**src/rtl/cpu_pkg.sv**
```systemverilog
// Shared CPU datapath definitions: bus width, word type and outport status-word bit positions.
`default_nettype none

package cpu_pkg;

  localparam int WORD_W = 32;

  typedef logic [WORD_W-1:0] word_t;

  localparam int OPS_VALID   = 0;
  localparam int OPS_OVF     = 1;
  localparam int OPS_FULL    = 2;
  localparam int OPS_CNT_LSB = 3;

endpackage

`default_nettype wire

```
**src/rtl/outport_fifo.sv**
```systemverilog
// outport_fifo: circular buffer with pointers, count, push/pop arbitration and next-head lookahead.
`default_nettype none

module outport_fifo #(
  parameter int WORD_W = 32,
  parameter int DEPTH  = 4,
  localparam int PTR_W = $clog2(DEPTH),
  localparam int CNT_W = PTR_W + 1
) (
  input  logic              clk,
  input  logic              clr,
  input  logic              push_req,
  input  logic [WORD_W-1:0] wdata,
  input  logic              pop,
  output logic [CNT_W-1:0]  count,
  output logic [CNT_W-1:0]  count_next,
  output logic              head_load,
  output logic [WORD_W-1:0] head_next
);

  localparam logic [CNT_W-1:0] FULL_CNT = CNT_W'(DEPTH);

  logic [WORD_W-1:0] mem [DEPTH];
  logic [PTR_W-1:0]  wr_ptr;
  logic [PTR_W-1:0]  rd_ptr;
  logic [PTR_W-1:0]  rd_next;
  logic              pop_ok;
  logic              push_ok;

  assign pop_ok  = pop && (count != '0);
  // A full FIFO still takes a push when the head leaves on the same edge.
  assign push_ok = push_req && ((count != FULL_CNT) || pop_ok);
  assign rd_next = pop_ok ? rd_ptr + PTR_W'(1) : rd_ptr;

  always_comb begin
    count_next = count;
    case ({push_ok, pop_ok})
      2'b10:   count_next = count + CNT_W'(1);
      2'b01:   count_next = count - CNT_W'(1);
      default: count_next = count;
    endcase
  end

  // The head changes only when the old head leaves or the first word arrives;
  // an emptying FIFO keeps the last word on the port.
  assign head_load = (count_next != '0) && (pop_ok || (count == '0));
  // New head may be the word being written on this very edge.
  assign head_next = (push_ok && (wr_ptr == rd_next)) ? wdata : mem[rd_next];

  always_ff @(posedge clk) begin
    if (push_ok) begin
      mem[wr_ptr] <= wdata;
    end
  end

  always_ff @(posedge clk) begin
    if (!clr) begin
      wr_ptr <= '0;
      rd_ptr <= '0;
      count  <= '0;
    end else begin
      if (push_ok) begin
        wr_ptr <= wr_ptr + PTR_W'(1);
      end
      rd_ptr <= rd_next;
      count  <= count_next;
    end
  end

endmodule

`default_nettype wire

```
**src/rtl/outport_unit.sv**
```systemverilog
// outport_unit: CPU output port buffering bus words into a FIFO behind a valid/ready handshake.
// Optional status readback onto bus_out when OUTPORT_STATUS_EN is defined.
`default_nettype none

module outport_unit #(
  parameter int WORD_W = cpu_pkg::WORD_W,
  parameter int DEPTH  = 4
) (
  input  logic              clk,
  input  logic              clr,
  input  logic [WORD_W-1:0] bus_in,
  input  logic              outportin,
  output logic [WORD_W-1:0] outport_data,
  output logic              outport_valid,
  input  logic              outport_ready,
  output logic              outport_full,
  output logic              outport_ovf,
  input  logic              ovf_clr
`ifdef OUTPORT_STATUS_EN
  ,
  input  logic              statusout,
  output logic [WORD_W-1:0] bus_out
`endif
);

  import cpu_pkg::*;

  localparam int CNT_W = $clog2(DEPTH) + 1;
  localparam logic [CNT_W-1:0] FULL_CNT = CNT_W'(DEPTH);

  logic [CNT_W-1:0]  count;
  logic [CNT_W-1:0]  count_next;
  logic              head_load;
  logic [WORD_W-1:0] head_next;
  logic              pop;
  logic              drop;

  assign pop  = outport_valid && outport_ready;
  assign drop = outportin && (count == FULL_CNT) && !pop;

  outport_fifo #(
    .WORD_W (WORD_W),
    .DEPTH  (DEPTH)
  ) u_fifo (
    .clk        (clk),
    .clr        (clr),
    .push_req   (outportin),
    .wdata      (bus_in),
    .pop        (pop),
    .count      (count),
    .count_next (count_next),
    .head_load  (head_load),
    .head_next  (head_next)
  );

  always_ff @(posedge clk) begin
    if (!clr) begin
      outport_data  <= '0;
      outport_valid <= 1'b0;
      outport_full  <= 1'b0;
      outport_ovf   <= 1'b0;
    end else begin
      outport_valid <= (count_next != '0);
      outport_full  <= (count_next == FULL_CNT);
      if (head_load) begin
        outport_data <= head_next;
      end
      // A new drop beats a simultaneous clear.
      if (drop) begin
        outport_ovf <= 1'b1;
      end else if (ovf_clr) begin
        outport_ovf <= 1'b0;
      end
    end
  end

`ifdef OUTPORT_STATUS_EN
  always_comb begin
    bus_out = '0;
    if (statusout) begin
      bus_out[OPS_VALID]                = outport_valid;
      bus_out[OPS_OVF]                  = outport_ovf;
      bus_out[OPS_FULL]                 = outport_full;
      bus_out[OPS_CNT_LSB +: CNT_W]     = count;
    end
  end
`endif

endmodule

`default_nettype wire

```
**config.mk**
```make
export PLATFORM = asap7
export DESIGN_NAME = outport_unit
export DESIGN_NICKNAME = d
export VERILOG_FILES = /design/src/rtl/cpu_pkg.sv /design/src/rtl/outport_fifo.sv /design/src/rtl/outport_unit.sv
export SDC_FILE = /design/constraint.sdc
export NUM_CORES = 1
export LEC_CHECK = 0
export BUFFER_PORTS_ARGS = -buffer_cell BUFx2_ASAP7_75t_R
export CORE_ASPECT_RATIO = 0.75
export CORE_MARGIN = 1.2
export CORE_UTILIZATION = 41
export CORNER = TC
export DETAILED_ROUTE_END_ITERATION = 8
export GPL_TIMING_DRIVEN = 1
export HOLD_SLACK_MARGIN = 10.0
export PLACE_DENSITY = 0.64
export SLEW_MARGIN = 20
export SYNTH_ARGS = -nofsm -noshare
export SYNTH_HDL_FRONTEND = slang
export SYNTH_HIERARCHICAL = 1
export SYNTH_MINIMUM_KEEP_SIZE = 0
export SYNTH_SLANG_ARGS = --single-unit
```
**constraint.sdc**
```tcl
# times in ps, capacitances in fF
create_clock -name clk -period 430 [get_ports clk]
set_input_delay 21.5 -clock clk [delete_from_list [all_inputs] [get_ports clk]]
set_output_delay 21.5 -clock clk [all_outputs]
set_load 5 [all_outputs]
```
**asap7_excerpts/config.mk**
```make
# From asap7/config.mk (excerpt)
# The design's config.mk overrides what is set with ?=.
export DONT_USE_CELLS          = *x1p*_ASAP7* *xp*_ASAP7*
export DONT_USE_CELLS          += SDF* ICG*
export IO_PLACER_H             ?= M4
export IO_PLACER_V             ?= M5
export MIN_ROUTING_LAYER       ?= M2
export MIN_CLK_ROUTING_LAYER   ?= M4
export MAX_ROUTING_LAYER       ?= M7
```
**asap7_excerpts/tech.lef**
```lef
# From asap7/lef/asap7_tech_1x_201209.lef (excerpt)
LAYER M2
  TYPE ROUTING ;
  DIRECTION HORIZONTAL ;
  WIDTH 0.018 ;
  PITCH 0.045 0.036 ;
END M2
LAYER M3
  TYPE ROUTING ;
  DIRECTION VERTICAL ;
  PITCH 0.036 ;
  WIDTH 0.018 ;
END M3
LAYER M4
  TYPE ROUTING ;
  DIRECTION HORIZONTAL ;
  PITCH 0.048 ;
  WIDTH 0.024 ;
END M4
LAYER M5
  TYPE ROUTING ;
  DIRECTION VERTICAL ;
  PITCH 0.048 ;
  WIDTH 0.024 ;
END M5
LAYER M6
  TYPE ROUTING ;
  DIRECTION HORIZONTAL ;
  PITCH 0.064 ;
  WIDTH 0.032 ;
END M6
LAYER M7
  TYPE ROUTING ;
  DIRECTION VERTICAL ;
  PITCH 0.064 ;
  WIDTH 0.032 ;
  TYPE ROUTING ;
  DIRECTION VERTICAL ;
END M7
# From asap7/lef/asap7sc7p5t_28_R_1x_220121a.lef (excerpt)
SITE asap7sc7p5t
  CLASS CORE ;
  SIZE 0.054 BY 0.270 ;
END asap7sc7p5t
```
**asap7_excerpts/setRC.tcl**
```tcl
# From asap7/setRC.tcl (excerpt)
# kohm/um and fF/um, for estimates until the routed wires are extracted.
set_layer_rc -layer M2 -resistance 4.62311E-02 -capacitance 1.84542E-01
set_layer_rc -layer M3 -resistance 3.63251E-02 -capacitance 1.53955E-01
set_layer_rc -layer M4 -resistance 2.03083E-02 -capacitance 1.89434E-01
set_layer_rc -layer M5 -resistance 1.93005E-02 -capacitance 1.71593E-01
set_layer_rc -layer M6 -resistance 1.18619E-02 -capacitance 1.76146E-01
set_layer_rc -layer M7 -resistance 1.25311E-02 -capacitance 1.47030E-01
set_wire_rc -signal -resistance 3.23151E-02 -capacitance 1.73323E-01
set_wire_rc -clock -resistance 5.13971E-02 -capacitance 1.44549E-01
```
**asap7_excerpts/cells.lib**
```liberty
/* Excerpt of the cell library that the flow read, with its values unchanged. It holds, for a
   selection of cell families, the type with the most instances after synthesis of run 1. It also
   covers part of the worst setup path after layout of run 1. Some of that path's arcs have their
   delay table, with only the index points near the path's slews and loads. Of an arc's conditions,
   only those that set its delay on the path are kept. All files have the units and conditions of
   the first. Everything else is left out. */
/* asap7/lib/NLDM/asap7sc7p5t_AO_RVT_TT_nldm_211120.lib.gz */
library (asap7sc7p5t_AO_RVT_TT_nldm_211120) {
  delay_model : table_lookup;
  capacitive_load_unit (1,ff);
  leakage_power_unit : "1pW";
  time_unit : "1ps";
  voltage_unit : "1V";
  nom_temperature : 25;
  nom_voltage : 0.7;
  operating_conditions (PVT_0P7V_25C) {
    process : 1;
    temperature : 25;
    voltage : 0.7;
  }
  lu_table_template (delay_template_7x7_x1) {
    variable_1 : input_net_transition;
    variable_2 : total_output_net_capacitance;
  }
  cell (AO21x1_ASAP7_75t_R) {
    area : 0.08748;
    leakage_power () {
      value : 121.333;
    }
    pin (Y) {
      direction : output;
      function : "(A1 * A2) + (B)";
      timing () {
        related_pin : "B";
        timing_sense : positive_unate;
        timing_type : combinational;
        when : "(!A1 * A2)";
        cell_fall (delay_template_7x7_x1) {
          index_1 ("20, 40");
          index_2 ("0.72, 1.44, 2.88");
          values ( \
            "24.6174, 27.6486, 32.9208", \
            "28.9417, 32.0751, 37.433" \
          );
        }
      }
    }
    pin (A1) {
      direction : input;
      capacitance : 0.556025;
    }
    pin (A2) {
      direction : input;
      capacitance : 0.57002;
    }
    pin (B) {
      direction : input;
      capacitance : 0.570737;
    }
  }
}
/* asap7/lib/NLDM/asap7sc7p5t_INVBUF_RVT_TT_nldm_220122.lib.gz */
library (asap7sc7p5t_INVBUF_RVT_TT_nldm_211120) {
  lu_table_template (delay_template_7x7_x1) {
    variable_1 : input_net_transition;
    variable_2 : total_output_net_capacitance;
  }
  cell (INVx1_ASAP7_75t_R) {
    area : 0.04374;
    pin (Y) {
      direction : output;
      function : "!A";
      timing () {
        related_pin : "A";
        timing_sense : negative_unate;
        timing_type : combinational;
        cell_rise (delay_template_7x7_x1) {
          index_1 ("5, 10, 20, 40");
          index_2 ("0.72, 1.44");
          values ( \
            "6.90715, 9.84125", \
            "8.69936, 11.6159", \
            "11.5932, 15.2686", \
            "15.6899, 20.6986" \
          );
        }
      }
    }
    pin (A) {
      direction : input;
      capacitance : 0.619928;
    }
  }
}
/* asap7/lib/NLDM/asap7sc7p5t_OA_RVT_TT_nldm_211120.lib.gz */
library (asap7sc7p5t_OA_RVT_TT_nldm_211120) {
  lu_table_template (delay_template_7x7_x1) {
    variable_1 : input_net_transition;
    variable_2 : total_output_net_capacitance;
  }
  cell (OA211x2_ASAP7_75t_R) {
    area : 0.11664;
    pin (Y) {
      direction : output;
      function : "(A1 * B * C) + (A2 * B * C)";
      timing () {
        related_pin : "C";
        timing_sense : positive_unate;
        timing_type : combinational;
        when : "(A1 * A2 * B)";
        cell_fall (delay_template_7x7_x1) {
          index_1 ("10, 20");
          index_2 ("1.44, 2.88");
          values ( \
            "38.6479, 42.7264", \
            "42.104, 46.1781" \
          );
        }
      }
    }
    pin (A1) {
      direction : input;
      capacitance : 0.488092;
    }
    pin (A2) {
      direction : input;
      capacitance : 0.516908;
    }
    pin (B) {
      direction : input;
      capacitance : 0.393812;
    }
    pin (C) {
      direction : input;
      capacitance : 0.404454;
    }
  }
}
/* asap7/lib/NLDM/asap7sc7p5t_SEQ_RVT_TT_nldm_220123.lib */
library (asap7sc7p5t_SEQ_RVT_TT_nldm_220123) {
  lu_table_template (delay_template_7x7) {
    variable_1 : input_net_transition;
    variable_2 : total_output_net_capacitance;
  }
  cell (DFFHQNx1_ASAP7_75t_R) {
    area : 0.2916;
    leakage_power () {
      value : 229.737;
    }
    pin (QN) {
      direction : output;
      function : "IQN";
      timing () {
        related_pin : "CLK";
        timing_sense : non_unate;
        timing_type : rising_edge;
        cell_fall (delay_template_7x7) {
          index_1 ("10, 20");
          index_2 ("0.72, 1.44, 2.88");
          values ( \
            "47.1353, 52.3665, 60.6831", \
            "50.4067, 55.6394, 63.9543" \
          );
        }
      }
    }
    pin (CLK) {
      direction : input;
      capacitance : 0.474736;
    }
    pin (D) {
      direction : input;
      capacitance : 0.558822;
    }
    ff (IQN,IQNN) {
      clocked_on : "CLK";
      next_state : "!D";
    }
  }
}
/* asap7/lib/NLDM/asap7sc7p5t_SIMPLE_RVT_TT_nldm_211120.lib.gz */
library (asap7sc7p5t_SIMPLE_RVT_TT_nldm_211120) {
  lu_table_template (delay_template_7x7_x1) {
    variable_1 : input_net_transition;
    variable_2 : total_output_net_capacitance;
  }
  cell (AND2x2_ASAP7_75t_R) {
    area : 0.08748;
    pin (Y) {
      direction : output;
      function : "(A * B)";
      timing () {
        related_pin : "A";
        timing_sense : positive_unate;
        timing_type : combinational;
        cell_rise (delay_template_7x7_x1) {
          index_1 ("5, 10, 20");
          index_2 ("1.44, 2.88");
          values ( \
            "19.6216, 23.2398", \
            "20.8447, 24.452", \
            "23.1758, 26.7769" \
          );
        }
      }
    }
    pin (A) {
      direction : input;
      capacitance : 0.483326;
    }
    pin (B) {
      direction : input;
      capacitance : 0.526322;
    }
  }
  cell (NAND2x1_ASAP7_75t_R) {
    area : 0.08748;
    pin (Y) {
      direction : output;
      function : "(!A) + (!B)";
      timing () {
        related_pin : "B";
        timing_sense : negative_unate;
        timing_type : combinational;
        cell_fall (delay_template_7x7_x1) {
          index_1 ("5, 10, 20");
          index_2 ("0.72, 1.44");
          values ( \
            "6.5223, 8.65977", \
            "8.14373, 10.2745", \
            "10.2158, 13.1088" \
          );
        }
      }
    }
    pin (A) {
      direction : input;
      capacitance : 0.990183;
    }
    pin (B) {
      direction : input;
      capacitance : 0.990331;
    }
  }
  cell (NOR2x1_ASAP7_75t_R) {
    area : 0.08748;
    leakage_power () {
      value : 82.0628;
    }
    pin (Y) {
      direction : output;
      function : "(!A * !B)";
    }
    pin (A) {
      direction : input;
      capacitance : 1.00136;
    }
    pin (B) {
      direction : input;
      capacitance : 1.01718;
    }
  }
  cell (OR4x1_ASAP7_75t_R) {
    area : 0.10206;
    pin (Y) {
      direction : output;
      function : "(A) + (B) + (C) + (D)";
      timing () {
        related_pin : "C";
        timing_sense : positive_unate;
        timing_type : combinational;
        cell_fall (delay_template_7x7_x1) {
          index_1 ("20, 40, 80");
          index_2 ("2.88, 5.76, 11.52, 23.04");
          values ( \
            "49.7185, 60.7637, 80.4681, 118.192", \
            "53.553, 64.5761, 84.3151, 121.999", \
            "59.9944, 71.2785, 91.1183, 128.847" \
          );
        }
      }
    }
    pin (A) {
      direction : input;
      capacitance : 0.596175;
    }
    pin (B) {
      direction : input;
      capacitance : 0.551855;
    }
    pin (C) {
      direction : input;
      capacitance : 0.547777;
    }
    pin (D) {
      direction : input;
      capacitance : 0.567232;
    }
  }
}
```
### After elaboration in Yosys (flattened, before gate mapping)

Memories as Yosys holds them, arrays and structs flattened. A register that Yosys moved wholly into a read port is not among the register bits.
Cells that the tools add are included.

* add/sub/neg operators: 4
* equal/unequal tests: 5
* multiplexer cells: 6
* reduce and logical (&&, ||, !) cells: 14

Operators by type and width (number)
* $eq A3 B3 Y1 const B: 2
* $logic_and A1 B1 Y1: 6
* $pmux W3 S2: 1
* $reduce_bool A3 Y1: 2
* $add A2 B1 Y2 const B: 2
* $mux W1: 4
* $add A3 B1 Y3 const B: 1
* $logic_not A3 Y1: 1
* $ne A3 B3 Y1 const B: 1
* $sub A3 B1 Y3 const B: 1
* $eq A2 B1 Y1 const B: 1
* $eq A2 B2 Y1 const B: 1
* $logic_not A1 Y1: 2
* $logic_or A1 B1 Y1: 2
* $mux W2: 1
* $reduce_bool A2 Y1: 1

* register bits after elaboration: 10
* memory bits (writable): 128
* input port bits: 37
* output and inout port bits: 35
* word-level logic and storage cells: 36
* memories: 1

Memories
* u_fifo.mem: words 4, width 32, read ports 1, clocked after Yosys merged registers in 1, write ports 1, line outport_fifo.sv:23 `logic [WORD_W-1:0] mem [DEPTH];`

### Depth between registers and ports, before layout

Gate-level depths: netlist of run 1.

* depth in word-level cells: 8
* depth in mapped cells: 15
* mapped depth without buffers: 11

### Hierarchy

The synthesis of run 1 kept the hierarchy.

Modules (own cells, without submodules)
* outport_fifo: times used 1, cells each 739, area an instance 97.992 sq um, seq. area each 39.366 sq um
* outport_unit: times used 1, cells each 187, area an instance 22.089 sq um, seq. area each 10.206 sq um

### Worst setup path before layout of run 1

No wires, ideal clock.

* kind: reg2reg
* start point: register outport_valid
* end point: register outport_data[23] (read register of u_fifo.mem)
* library setup time: 6.8 ps
* data arrival time: 404.3 ps
* data required time: 423.2 ps
* slack: 19.0 ps
* cell stages (with the launch flop): 15
* path buffers: 3
* clock period less this slack: 411.0 ps
* path through: DFFHQNx1 > INVx1 > AND2x2 > BUFx4f > INVx1 > OR4x1 > BUFx6f > NAND3x2 > AOI221x1 > BUFx6f > AND2x4 > AO21x2 > INVx1 > NAND2x1 > OA211x2

* cells in the longest elaborated chain, start to end: 8
* elaborated cells on any way between the ends: 11
* classes of those cells: eq/ne: 2; mux: 2; reduce/logical: 7

Ends and longest elaborated chain
* start, declared: line outport_unit.sv:14 `output logic outport_valid,`
* start signal, assigned: line outport_unit.sv:63 `outport_valid <= (count_next != '0);`
* $logic_and A1 B1 Y1 *: line outport_unit.sv:38 `assign pop = outport_valid && outport_ready;`
* via pop: line outport_unit.sv:35 `logic pop;`
* $logic_and A1 B1 Y1 *: line outport_fifo.sv:30 `assign pop_ok = pop && (count != '0);`
* $logic_or A1 B1 Y1: line outport_fifo.sv:32 `assign push_ok = push_req && ((count != FULL_CNT) || pop_ok);`
* $logic_and A1 B1 Y1: line outport_fifo.sv:32
* $eq A2 B1 Y1 / $eq A2 B2 Y1 (equally long branches): line outport_fifo.sv:37 `case ({push_ok, pop_ok})`
* $pmux W3 S2: line outport_fifo.sv:37
* $reduce_bool A3 Y1: line outport_fifo.sv:46 `assign head_load = (count_next != '0) && (pop_ok || (count == '0));`
* $logic_and A1 B1 Y1: line outport_fifo.sv:46
* end, declared: line outport_unit.sv:13 `output logic [WORD_W-1:0] outport_data,`

The timed path passes the listed nets; every way through them passes the cells marked *.
A chain may end at the register's enable or synchronous reset.

### Final worst setup path of run 1

* start point: register outport_valid
* end point: register outport_data[16] (read register of u_fifo.mem)

The elaborated chain is that of the path after synthesis.

### Cells and area after synthesis of run 1, for the excerpt's cell types

Cells by type
* AO21x1: number 176, area of all instances 15.396 sq um
* DFFHQNx1: number 170, area of all instances 49.572 sq um
* NOR2x1: number 131, area of all instances 11.460 sq um
* INVx1: number 76, area of all instances 3.324 sq um
* OA211x2: number 33, area of all instances 3.849 sq um
* NAND2x1: number 33, area of all instances 2.887 sq um
* AND2x2: number 22, area of all instances 1.925 sq um
* OR4x1: number 2, area of all instances 0.204 sq um
* types not in the excerpt (24): number 283, area of all instances 31.464 sq um
* total: number 926, area of all instances 120.081 sq um

### Cell delays on the worst setup path of the routed design of run 1

With extracted wires. A load is pins plus wire; the timer also models wire resistance, so a delay can differ from the table's value at that load.

* kind: reg2reg
* clock arrival at the launching flip-flop: 85.0 ps

Arc by arc
* DFFHQNx1: arc CLK -> QN, edge in and out rise -> fall, wire delay to the input 0.0 ps, input slew 18.6 ps, fanout 2, load 1.41 fF, arc delay 54.9 ps, output arrival 139.9 ps
* INVx1: arc A -> Y, edge in and out fall -> rise, wire delay to the input 0.1 ps, input slew 24.7 ps, fanout 2, load 1.11 fF, arc delay 14.7 ps, output arrival 154.7 ps
* AND2x2: arc A -> Y, edge in and out rise -> rise, wire delay to the input 0.1 ps, input slew 16.5 ps, fanout 2, load 1.40 fF, arc delay 22.2 ps, output arrival 177.0 ps
* INVx1: arc A -> Y, edge in and out rise -> fall, wire delay to the input 0.1 ps, input slew 11.6 ps, fanout 5, load 3.52 fF, arc delay 17.3 ps, output arrival 194.4 ps
* OR4x1: arc C -> Y, edge in and out fall -> fall, wire delay to the input 0.3 ps, input slew 27.2 ps, fanout 5, load 7.20 fF, arc delay 66.8 ps, output arrival 261.6 ps
* NAND2x2: arc B -> Y, edge in and out fall -> rise, wire delay to the input 0.5 ps, input slew 59.4 ps, fanout 4, load 3.16 fF, arc delay 27.4 ps, output arrival 289.4 ps
* BUFx3: arc A -> Y, edge in and out rise -> rise, wire delay to the input 0.3 ps, input slew 30.1 ps, fanout 22, load 24.33 fF, arc delay 49.7 ps, output arrival 339.4 ps
* AOI211x1: arc A2 -> Y, edge in and out rise -> fall, wire delay to the input 9.8 ps, input slew 87.2 ps, fanout 1, load 0.67 fF, arc delay 34.0 ps, output arrival 383.3 ps
* AO21x1: arc B -> Y, edge in and out fall -> fall, wire delay to the input 0.1 ps, input slew 35.0 ps, fanout 1, load 0.60 fF, arc delay 27.4 ps, output arrival 410.7 ps
* AO21x1: arc A2 -> Y, edge in and out fall -> fall, wire delay to the input 0.0 ps, input slew 9.5 ps, fanout 1, load 1.01 fF, arc delay 21.4 ps, output arrival 432.1 ps
* INVx1: arc A -> Y, edge in and out fall -> rise, wire delay to the input 0.1 ps, input slew 12.9 ps, fanout 1, load 1.12 fF, arc delay 11.2 ps, output arrival 443.4 ps
* NAND2x1: arc B -> Y, edge in and out rise -> fall, wire delay to the input 0.1 ps, input slew 13.6 ps, fanout 1, load 0.49 fF, arc delay 8.1 ps, output arrival 451.6 ps
* OA211x2: arc C -> Y, edge in and out fall -> fall, wire delay to the input 0.0 ps, input slew 10.4 ps, fanout 1, load 0.60 fF, arc delay 36.4 ps, output arrival 488.1 ps

* data arrival time: 488.1 ps
* data required time: 506.3 ps
* slack: 18.2 ps

==> results.md, run 1 <==
- Clock-pin slew on the worst setup and hold paths: approximately 19 ps
- WP data arrival: 488 ps
- Maximum clock insertion buffer count: 2
- DRT Pass-1 Iters: 4
- Psw: between 500 and 600 uW
- # fillers: ~1500
- # diodes: 0
- IR drop worst, VDD: 3.85 mV
- Adder-cell area share of the yosys netlist: 0
- Count of final hold-check violations: 0
- First-iteration detailed-routing DRC count: 163
- CTS root buffer: BUFx4
- Total track usage: 0.0806
- Critical path endpoint category: register
- Routed WL: 2.56 mm
- Post-cts sizing count: 0
- Main combinational cell family by area after synthesis: compound AO/OA/AOI/OAI gates
- Pwr/cell area: roughly 12000 nW/um^2
- TritonCTS Buffers: 17
- Distinct cells, synth: 32
- Std-Cell Rows: 54
- Compound-cell area share of the yosys netlist: 0.269
- Buffers on Ports: 71
- Syn-to-layout area delta: 17.0%
- Worst EP required: 506 ps
- H-tree depth: 4
- Endpoints failing setup: 0
- Vias: 8553
- DP Wirelength: 1.51 mm
- Share of layout cells above drive strength 1: 0.337
- Total Power: approximately 1700 uW
- Final core occ: 0.489
- Core box area: 287 um^2
- Initial Utilization: 0.418
- Cell family with most CP delay: simple AND/OR/NAND/NOR gates
- CP cell instances: INVx1 > AND2x2 > INVx1 > OR4x1 > NAND2x2 > BUFx3 > AOI211x1 > AO21x1 > AO21x1 > INVx1 > NAND2x1 > OA211x2
- Clock sink count: 170
- Seq pwr share: 0.469
- Clk Latency, worst-skew pair: 88 ps
- Clock power frac: 0.248
- Power share of the combinational group: 0.283
- Slew HR: 0.541
- CP dominant cell by count: INVx1
- Total Nets Final: 1139
- CTS tree: built
- Warnings from Yosys: 33
- Most frequent cells in the layout: 210 x BUFx2, 176 x AO21x1, 170 x DFFHQNx1
- Sequential cell area fraction in the yosys report: 0.413
- CP Launch Type: register
- Cells after synthesis: 926
- #FFs+latches synth: 170
- Max-cap viol count: 0
- Slowest Stage Delay on Critical Path: about 67 ps
- CP max FO: 22
- Mapped Avg Cell Area: 0.130 um^2
- Final worst path period share: 0.958
- Worst-Margin Slew: 147 ps
- Hold Crit Class: in2reg
- Avg WL per Cell: 2.09 um
- Kind of critical path: reg2reg
- Post-synth top area share: 0.413
- Largest net degree at the start of global routing: 66
- Die width: between 20 and 25 um
- First-pass GRT wire length: between 3 and 4 mm
- RSZ-0062 raised after global routing: no
- Finished Cell Area: 140 um^2
- Slew Viols, Final: 0
- Post-synthesis simple-gate area fraction: 0.227
- Commonest non-fill, non-tap cell in the layout: BUFx2
- Post-DP Area: 124 um^2
- Status: finished, final reports clean
- I/O pin cnt: 72
- Vias per cell: 6.99
- Syn Nets: 963
- Net Sw Frac: 0.303
- Synth Cell Area: 120 um^2
- DRC violations left: 0
- Clock skew: approximately 8.1 ps
- Critical path buffers and inverters: 4
- Setup TNS Final: 0 ps
- Internal: between 1000 and 1500 uW
- GRT overflow: 0
- Vias in the first global route: between 7000 and 8000
- Fmax: between 2000 and 2500 MHz
- CP max-delay cell: OR4x1
- Area leader, netlist: DFFHQNx1
- Routability Congestion: 0.545
- Antenna Violating Nets Remaining: 0
- Hold slack: ~14 ps
- Final min period: 412 ps
- Die Y: approximately 17 um
- Main area contributors after synthesis: DFFHQNx1 41%, AO21x1 13%, NOR2x1 9.5%
- Die area: 382 um^2
- Leakage: 0.119 uW
- Xor/xnor share of the synthesized area: 0.00401
[final timing paths]
check               startpoint                end  slack [ps]  depth (start not counted)
min                 bus_in[11]  u_fifo/mem[2][11]          14                          5
min reg2reg  u_fifo/mem[2][24]  u_fifo/mem[2][24]          71                          2
max              outport_valid   outport_data[16]          18                         12
max reg2reg      outport_valid   outport_data[16]          18                         12
[cell families after synthesis]
| family | Yosys count |
|---|---|
| AOI/OAI and AO/OA | 306 |
| and+or+nand+nor | 293 |
| DFF | 170 |
| buffers and inverters | 154 |
| xor gates and xnor gates | 3 |
[worst register-to-register path: cells and delay by family (launching register included)]
family | cells | stage delay, ps
AO/OA/AOI/OAI | 4 | 129
buffers and inverters | 4 | 94
flip-flops | 1 | 55
AND/OR/NAND/NOR | 4 | 125
[routing by layer]
| layer | up-vias | wire [um] | GRT usage |
|---|---|---|---|
| M3 | 462 | 1020 | 0.129 |
| M6 | 0 | 0 | 0 |
| M1 | 3456 | - | - |
| M7 | - | 0 | 0 |
| M4 | 50 | 220 | 0.0220 |
| M2 | 4585 | 1260 | 0.229 |
| M5 | 0 | 51 | 0.0177 |
[synthesized netlist by cell type (all sizes together)]
master,number
AO21,196
DFFHQN,170
NOR2,131
INV,78
BUF,76
AND3,73
AND2,42
AOI21,34
NAND2,34
OA211,33
AOI211,32
OA21,7
OR3,5
NAND3,3
XNOR2,3
AND4,2
OR4,2
AO221,1
AO31,1
AO32,1
AOI221,1
OR5,1
[power by group through the flow]
| stage | Sequential [uW] | Clock [uW] | Combinational [uW] |
|---|---|---|---|
| finish | 795 | 420 | 479 |
| global route | 802 | 437 | 504 |
| floorplan | 804 | 0 | 382 |
| global placement | 811 | 0 | 423 |
| detailed placement | 811 | 0 | 425 |
| CTS | 795 | 424 | 476 |
[state kept, by name (all words and copies together) (netlist names)]
name	flops
outport_data	32
u_fifo/count	3
outport_full	1
u_fifo/mem	128
u_fifo/rd_ptr	2
outport_valid	1
outport_ovf	1
u_fifo/wr_ptr	2
[stage by stage]
step,setup WS (ps),cells
6_report,18.2,1223
5_1_grt,5.69,1223
4_1_cts,22.3,1220
3_5_place_dp,27.2,1053
3_3_place_gp,32.5,1053
2_1_floorplan,19.0,926
[cell type report]
cell class	instances	area, um^2	area share
sequential	170	49.6	0.353
inverter	78	3.44	0.0245
clock inverter	13	2.38	0.0169
clock buffer	19	3.88	0.0276
multi-input combinational	602	60.1	0.428
tap	108	3.15	0.0224
timing repair buffer	233	18.0	0.128
[what timing repair did]
item                       4_1_cts  5_1_grt
setup endpoints to repair        0        0
hold endpoints to repair       134        7
hold buffers                   135        3
setup buffers                    0        0
No activity file was read; power rests on OpenSTA's default activity.
==> run 2: changes to the inputs <==
--- a/config.mk
+++ b/config.mk
@@ -5,6 +5,7 @@
 export SDC_FILE = /design/constraint.sdc
 export NUM_CORES = 1
 export LEC_CHECK = 0
+export ABC_CLOCK_PERIOD_IN_PS = 500
 export BUFFER_PORTS_ARGS = -buffer_cell BUFx2_ASAP7_75t_R
 export CORE_ASPECT_RATIO = 0.75
 export CORE_MARGIN = 1.2
==> constraint.sdc (replaced) <==
# times in ps, capacitances in fF
create_clock -name clk -period 500 [get_ports clk]
set_input_delay 25 -clock clk [delete_from_list [all_inputs] [get_ports clk]]
set_output_delay 25 -clock clk [all_outputs]
set_load 5 [all_outputs]
==> run 2 against run 1 <==
Combinational power down 15%. Fmax down 7.6%. Sequential power down 14%. Sequential share of layout area up 0.20 points. Die area unchanged. Global-route usage up 0.19 points. Flip-flop and latch count unchanged. Core utilization down 0.27 points. Critical endpoint is now outport_data[23].
==> results.md, run 2 (synthesized netlist as in run 1, its figures left out) <==
- Status: finished, final reports clean
- Vias: 8466 (-1.0%)
- Clock sink count: 170 (unchanged)
- Power share of the combinational group: 0.277 (-0.006)
- Max-cap viol count: 0 (unchanged)
- Share of layout cells above drive strength 1: 0.332 (-0.00479)
- I/O pin cnt: 72 (unchanged)
- Internal: 1030 uW (-13%)
- First-pass GRT wire length: 4.04 mm (+2.1%)
- Final min period: 446 ps (+33.9 ps)
- Hold Crit Class: in2reg
- CP Launch Type: register
- Maximum clock insertion buffer count: 2 (unchanged)
- Critical path endpoint category: register
- Clk Latency, worst-skew pair: 86 ps (-2 ps)
- # fillers: 1506 (-1.5%)
- Leakage: 0.118 uW (-0.88%)
- Total track usage: 0.0825 (+0.00191)
- HP Start: clr
- Avg WL per Cell: 2.13 um (+1.7%)
- CTS root buffer: BUFx4
- Worst EP required: 576 ps (+70 ps)
- CP max FO: 28 (+27%)
- Count of final hold-check violations: 0 (unchanged)
- RSZ-0062 raised after global routing: no
- Commonest non-fill, non-tap cell in the layout: BUFx2
- Std-Cell Rows: 54 (unchanged)
- Final worst path period share: 0.891 (-0.0664)
- Psw: 439 uW (-14%)
- Reg2reg start: outport_valid
- Hold Path Sink: outport_full
- Kind of critical path: reg2reg
- Setup TNS Final: 0 ps (unchanged)
- Setup bufs post-CTS: 0 (unchanged)
- Antenna Violating Nets Remaining: 0 (unchanged)
- WL M4: 210 um (-4.5%)
- DRT Pass-1 Iters: 4 (unchanged)
- R2R setup slack: 54 ps (+36 ps)
- Die area: 382 um^2 (unchanged)
- Clock-pin slew on the worst setup and hold paths: 19 ps (about the same)
- Largest registers: u_fifo/mem x128, outport_data x32, u_fifo/count x3
- Seq pwr share: 0.466 (-0.003)
- Core box area: 287 um^2 (unchanged)
- Die width: 22.2 um (unchanged)
- Clock skew: 5.98 ps (-2.07 ps)
- Largest net degree at the start of global routing: 65 (-1.5%)
- Routed WL: 2.58 mm (+1.0%)
- Hold path depth: 2 (-3)
- CTS tree: built
- Pwr/cell area: 10500 nW/um^2 (-13%)
- Post-cts sizing count: 0 (unchanged)
- Die Y: 17.2 um (unchanged)
- Fmax: 2240 MHz (-7.6%)
- IR drop worst, VDD: 3.85 mV (about the same)
- Initial Utilization: 0.418 (unchanged)
- WP data arrival: 522 ps (+34 ps)
- Buffers on Ports: 71 (unchanged)
- Clock power frac: 0.257 (+0.009)
- TritonCTS Buffers: 17 (unchanged)
- Vias per cell: 6.97 (-0.37%)
- First-iteration detailed-routing DRC count: 169 (+3.7%)
- Max reg flops: 128 (unchanged)
- Most frequent cells in the layout: 205 x BUFx2, 176 x AO21x1, 170 x DFFHQNx1
- Total Power: 1470 uW (-13%)
- Reg2reg path depth: 12 (unchanged)
- Syn-to-layout area delta: 16.3%
- Vias in the first global route: 7555 (+0.75%)
- Slew Viols, Final: 0 (unchanged)
- Worst-Margin Slew: 153 ps (+6.60 ps)
- # diodes: 0 (unchanged)
- GRT overflow: 0 (unchanged)
- FF-to-FF End: outport_data[23]
- Endpoints failing setup: 0 (unchanged)
- Slew HR: 0.521 (-0.0206)
- DRT M2 WL: 1.30 mm (+2.6%)
- M3 WL: 1.03 mm (+0.39%)
- H-tree depth: 4 (unchanged)
- Total Nets Final: 1131 (-0.70%)
- DP Wirelength: 1.59 mm (+5.0%)
- Routability Congestion: 0.549 (+0.81%)
- DRC violations left: 0 (unchanged)
- Net Sw Frac: 0.299 (-0.00390)
- Most flop-heavy register: u_fifo/mem
-- run 2: worst max-delay path by stage --
stage,to,start,cells past startpoint,slack (ps)
floorplan,outport_data[23],outport_valid,14,89
global placement,outport_data[23],outport_valid,12,70
detailed placement,outport_data[23],outport_valid,12,64
CTS,outport_data[23],outport_valid,12,56
global route,outport_data[25],outport_valid,12,33
finish,outport_data[23],outport_valid,12,54
-- run 2: layout make-up --
class	count	area, um^2	share of cell area
Tap cell	108	3.15	0.0225
Clock buffer	19	4.24	0.0304
Clock inverter	13	2.11	0.0151
Timing Repair Buffer	225	17.1	0.122
Sequential cell	170	49.6	0.355
Inverter	78	3.44	0.0246
Multi-Input combinational cell	602	60.1	0.430
-- run 2: power by group through the flow --
stage	registers, uW	logic, uW	clock network, uW
floorplan	691	328	0
global placement	699	362	0
detailed placement	698	364	0
CTS	685	405	381
global route	691	429	392
finish	685	407	377
-- run 2: critical path, stage by stage, from the launching register on --
cell and delay [ps]:
DFFHQNx1 55, INVx1 15, AND2x2 34, INVx1 24, OR4x1 68, NAND2x2 23
BUFx3 63, AOI211x1 36, AO21x1 29, AO21x2 24, INVx1 10, NAND2x1 9
OA211x2 42
-- run 2: repair_timing --
item	4_1_cts	5_1_grt
hold buffers	134	0
setup endpoints to repair	0	0
endpoints found under the hold margin	129	0
-- run 2: routing by layer --
| metal | global-route usage | part of all wire | vias up |
|---|---|---|---|
| M3 | 0.135 | 0.40 | 425 |
| M7 | 0 | 0 | - |
| M1 | - | - | 3440 |
| M4 | 0.0213 | 0.081 | 44 |
| M6 | 0 | 0 | 0 |
| M2 | 0.235 | 0.50 | 4557 |
| M5 | 0.0172 | 0.019 | 0 |
-- run 2: stage by stage --
step / cells / setup WS, ps / util / cell area [um^2] / hold WS [ps]
3_5_place_dp: 1049 / 64.2 / 0.430 / 124 / 57.0
5_1_grt: 1215 / 33.3 / 0.486 / 140 / 13.8
4_1_cts: 1215 / 56.3 / 0.486 / 140 / 12.1
6_report: 1215 / 54.4 / 0.486 / 140 / 14.2
2_1_floorplan: 926 / 89.0 / - / 120 / 26.9
3_3_place_gp: 1049 / 69.6 / 0.430 / 124 / 57.0
==> run 3: changes to the inputs <==
--- a/config.mk
+++ b/config.mk
@@ -9,12 +9,12 @@
 export BUFFER_PORTS_ARGS = -buffer_cell BUFx2_ASAP7_75t_R
 export CORE_ASPECT_RATIO = 0.75
 export CORE_MARGIN = 1.2
-export CORE_UTILIZATION = 41
+export CORE_UTILIZATION = 60
 export CORNER = TC
 export DETAILED_ROUTE_END_ITERATION = 8
 export GPL_TIMING_DRIVEN = 1
 export HOLD_SLACK_MARGIN = 10.0
-export PLACE_DENSITY = 0.64
+export PLACE_DENSITY = 0.85
 export SLEW_MARGIN = 20
 export SYNTH_ARGS = -nofsm -noshare
 export SYNTH_HDL_FRONTEND = slang
==> run 3 against run 2 <==
Clock skew about the same. Worst hold slack improved by 3.5 ps. Combinational power about the same. Core utilization increased by 24 points. Clock-buffer cell count increased by 11. Routed wire length decreased by 3.6%. Critical path depth unchanged. Clock power increased by 24%. Fmax increased by 0.94%. Global-route usage increased by 2.9 points. Via count increased by 3.9%. Critical path type unchanged.
==> results.md, run 3 (synthesized netlist as in run 1, its figures left out) <==
- Clock power frac: 0.298 (+0.041)
- Pwr/cell area: 11200 nW/um^2 (+6.1%)
- Hold path depth: 6 (+4)
- Max reg flops: 128 (unchanged)
- CTS tree: built
- Slew Viols, Final: 0 (unchanged)
- Psw: 422 uW (-3.9%)
- Clock sink count: 170 (unchanged)
- Net Sw Frac: 0.270 (-0.0292)
- Final min period: 442 ps (-4.14 ps)
- Vias in the first global route: 8023 (+6.2%)
- Slew HR: 0.577 (+0.0559)
- Seq pwr share: 0.441 (-0.025)
- IR drop worst, VDD: 6.24 mV (+62%)
- Post-cts sizing count: 0 (unchanged)
- Total Nets Final: 1131 (unchanged)
- Reg2reg path depth: 12 (unchanged)
- RSZ-0062 raised after global routing: no
- Die area: 274 um^2 (-28%)
- Setup bufs post-CTS: 0 (unchanged)
- Die width: 18.7 um (-15%)
- I/O pin cnt: 72 (unchanged)
- Max-cap viol count: 0 (unchanged)
- Status: finished, final reports clean
- Finished Cell Area: 140 um^2 (+0.38%)
- Vias per cell: 7.37 (+5.7%)
- Most frequent cells in the layout: 207 x BUFx2, 176 x AO21x1, 170 x DFFHQNx1
- Maximum clock insertion buffer count: 2 (unchanged)
- Total track usage: 0.111 (+0.0288)
- Internal: 1140 uW (+11%)
- Clock-pin slew on the worst setup and hold paths: 18 ps (about the same)
- Clk Latency, worst-skew pair: 86 ps (about the same)
- Leakage: 0.121 uW (+2.8%)
- CTS Hold Buffers Added: 135 (+0.75%)
- Endpoints failing setup: 0 (unchanged)
- Std-Cell Rows: 44 (-19%)
- Die Y: 14.7 um (-15%)
- Syn-to-layout area delta: 16.8%
- Largest registers: u_fifo/mem x128, outport_data x32, u_fifo/count x3
- TritonCTS Buffers: 17 (unchanged)
- Reg2reg start: outport_valid
- Hold Path Sink: outport_ovf
- Hold Crit Class: in2reg
- Vias: 8795 (+3.9%)
- Core box area: 193 um^2 (-33%)
- GRT overflow: 0 (unchanged)
- DRT Pass-1 Iters: 4 (unchanged)
- DP Wirelength: 1.46 mm (-8.3%)
- Clock skew: 6.02 ps (+0.0459 ps)
- Worst-Margin Slew: 135 ps (-17.9 ps)
- WP data arrival: 519 ps (-2 ps)
- Commonest non-fill, non-tap cell in the layout: BUFx2
- Share of layout cells above drive strength 1: 0.332 (-0.000604)
- Worst EP required: 578 ps (+2 ps)
- H-tree depth: 4 (unchanged)
- Critical path endpoint category: register
- Post-DP Area: 123 um^2 (-0.45%)
- CTS root buffer: BUFx4
- Routed WL: 2.49 mm (-3.6%)
- CP Launch Type: register
- Routability Congestion: 0.551 (+0.36%)
- # fillers: 873 (-42%)
- Kind of critical path: reg2reg
- CP max FO: 24 (-14%)
- Largest net degree at the start of global routing: 65 (unchanged)
- HP Start: outport_ready
- FF-to-FF End: outport_data[11]
- First-pass GRT wire length: 3.95 mm (-2.0%)
- # diodes: 0 (unchanged)
- Most flop-heavy register: u_fifo/mem
- Antenna Violating Nets Remaining: 0 (unchanged)
- Setup TNS Final: 0 ps (unchanged)
- Fmax: 2260 MHz (+0.94%)
- Power share of the combinational group: 0.262 (-0.015)
- R2R setup slack: 58 ps (+4 ps)
- First-iteration detailed-routing DRC count: 270 (+60%)
- Buffers on Ports: 71 (unchanged)
- Count of final hold-check violations: 0 (unchanged)
- Avg WL per Cell: 2.08 um (-1.9%)
- DRC violations left: 0 (unchanged)
- Initial Utilization: 0.622 (+0.204)
- Final worst path period share: 0.883 (-0.00829)
## run 3: cell types whose count changed in the layout (fill, tap and decap cells not counted), sizes merged
cell,change
BUF,+11
INV,-9
CKINVDC,-3
## run 3: through the flow
stage | std cells | hold slack (ps) | power [uW] | util | setup slack (ps)
final | 1194 | 17.8 | 1560 | 0.726 | 58.5
after global routing | 1194 | 14.8 | 1600 | 0.726 | 43.5
after CTS | 1194 | 15.2 | 1560 | 0.726 | 66.6
after detailed placement | 1028 | 56.9 | 1060 | 0.637 | 78.1
after global placement | 1028 | 56.9 | 1060 | 0.637 | 83.1
after floorplan | 926 | 26.9 | 1020 | - | 89.0
## run 3: worst max-delay path: stages, from the launching register on
cell      delay, ps
DFFHQNx1         54
INVx1            15
AND2x2           34
INVx1            24
OR4x1            67
NAND2x2          46
BUFx6f           42
AOI211x1         28
AO21x1           26
AO21x1           21
INVx1            14
NAND2x1          10
OA211x2          39
## run 3: metal layers
metal	global-route usage	vias to the layer above	routed length, um
M2	0.288	4631	1000
M4	0.0376	59	347
M6	0	0	0
M3	0.195	666	1080
M5	0.0263	0	59
M1	-	3439	-
M7	0	-	0
## run 3: worst max path at each step
stage               depth (start not counted)  slack, ps               end          start
floorplan                                  14         89  outport_data[23]  outport_valid
global placement                           12         83   outport_data[9]  outport_valid
detailed placement                         12         78  outport_data[11]  outport_valid
CTS                                        12         67  outport_data[11]  outport_valid
global route                               12         43   outport_data[9]  outport_valid
finish                                     12         58  outport_data[11]  outport_valid
## run 3: cell type report
class	count	area, um^2	area share
timing repair buffer	225	17.2	0.123
inverter	78	3.44	0.0245
sequential	170	49.6	0.354
clock inverter	1	0.102	0.000728
tap	88	2.57	0.0183
multi-input combinational	602	60.1	0.428
clock buffer	30	7.26	0.0518
## run 3: power by group through the flow
stage          logic (uW)  clock network (uW)  registers [uW]
2_1_floorplan         328                   0             691
3_3_place_gp          357                   0             700
3_5_place_dp          363                   0             700
4_1_cts               405                 465             688
5_1_grt               429                 476             694
6_report              409                 466             689
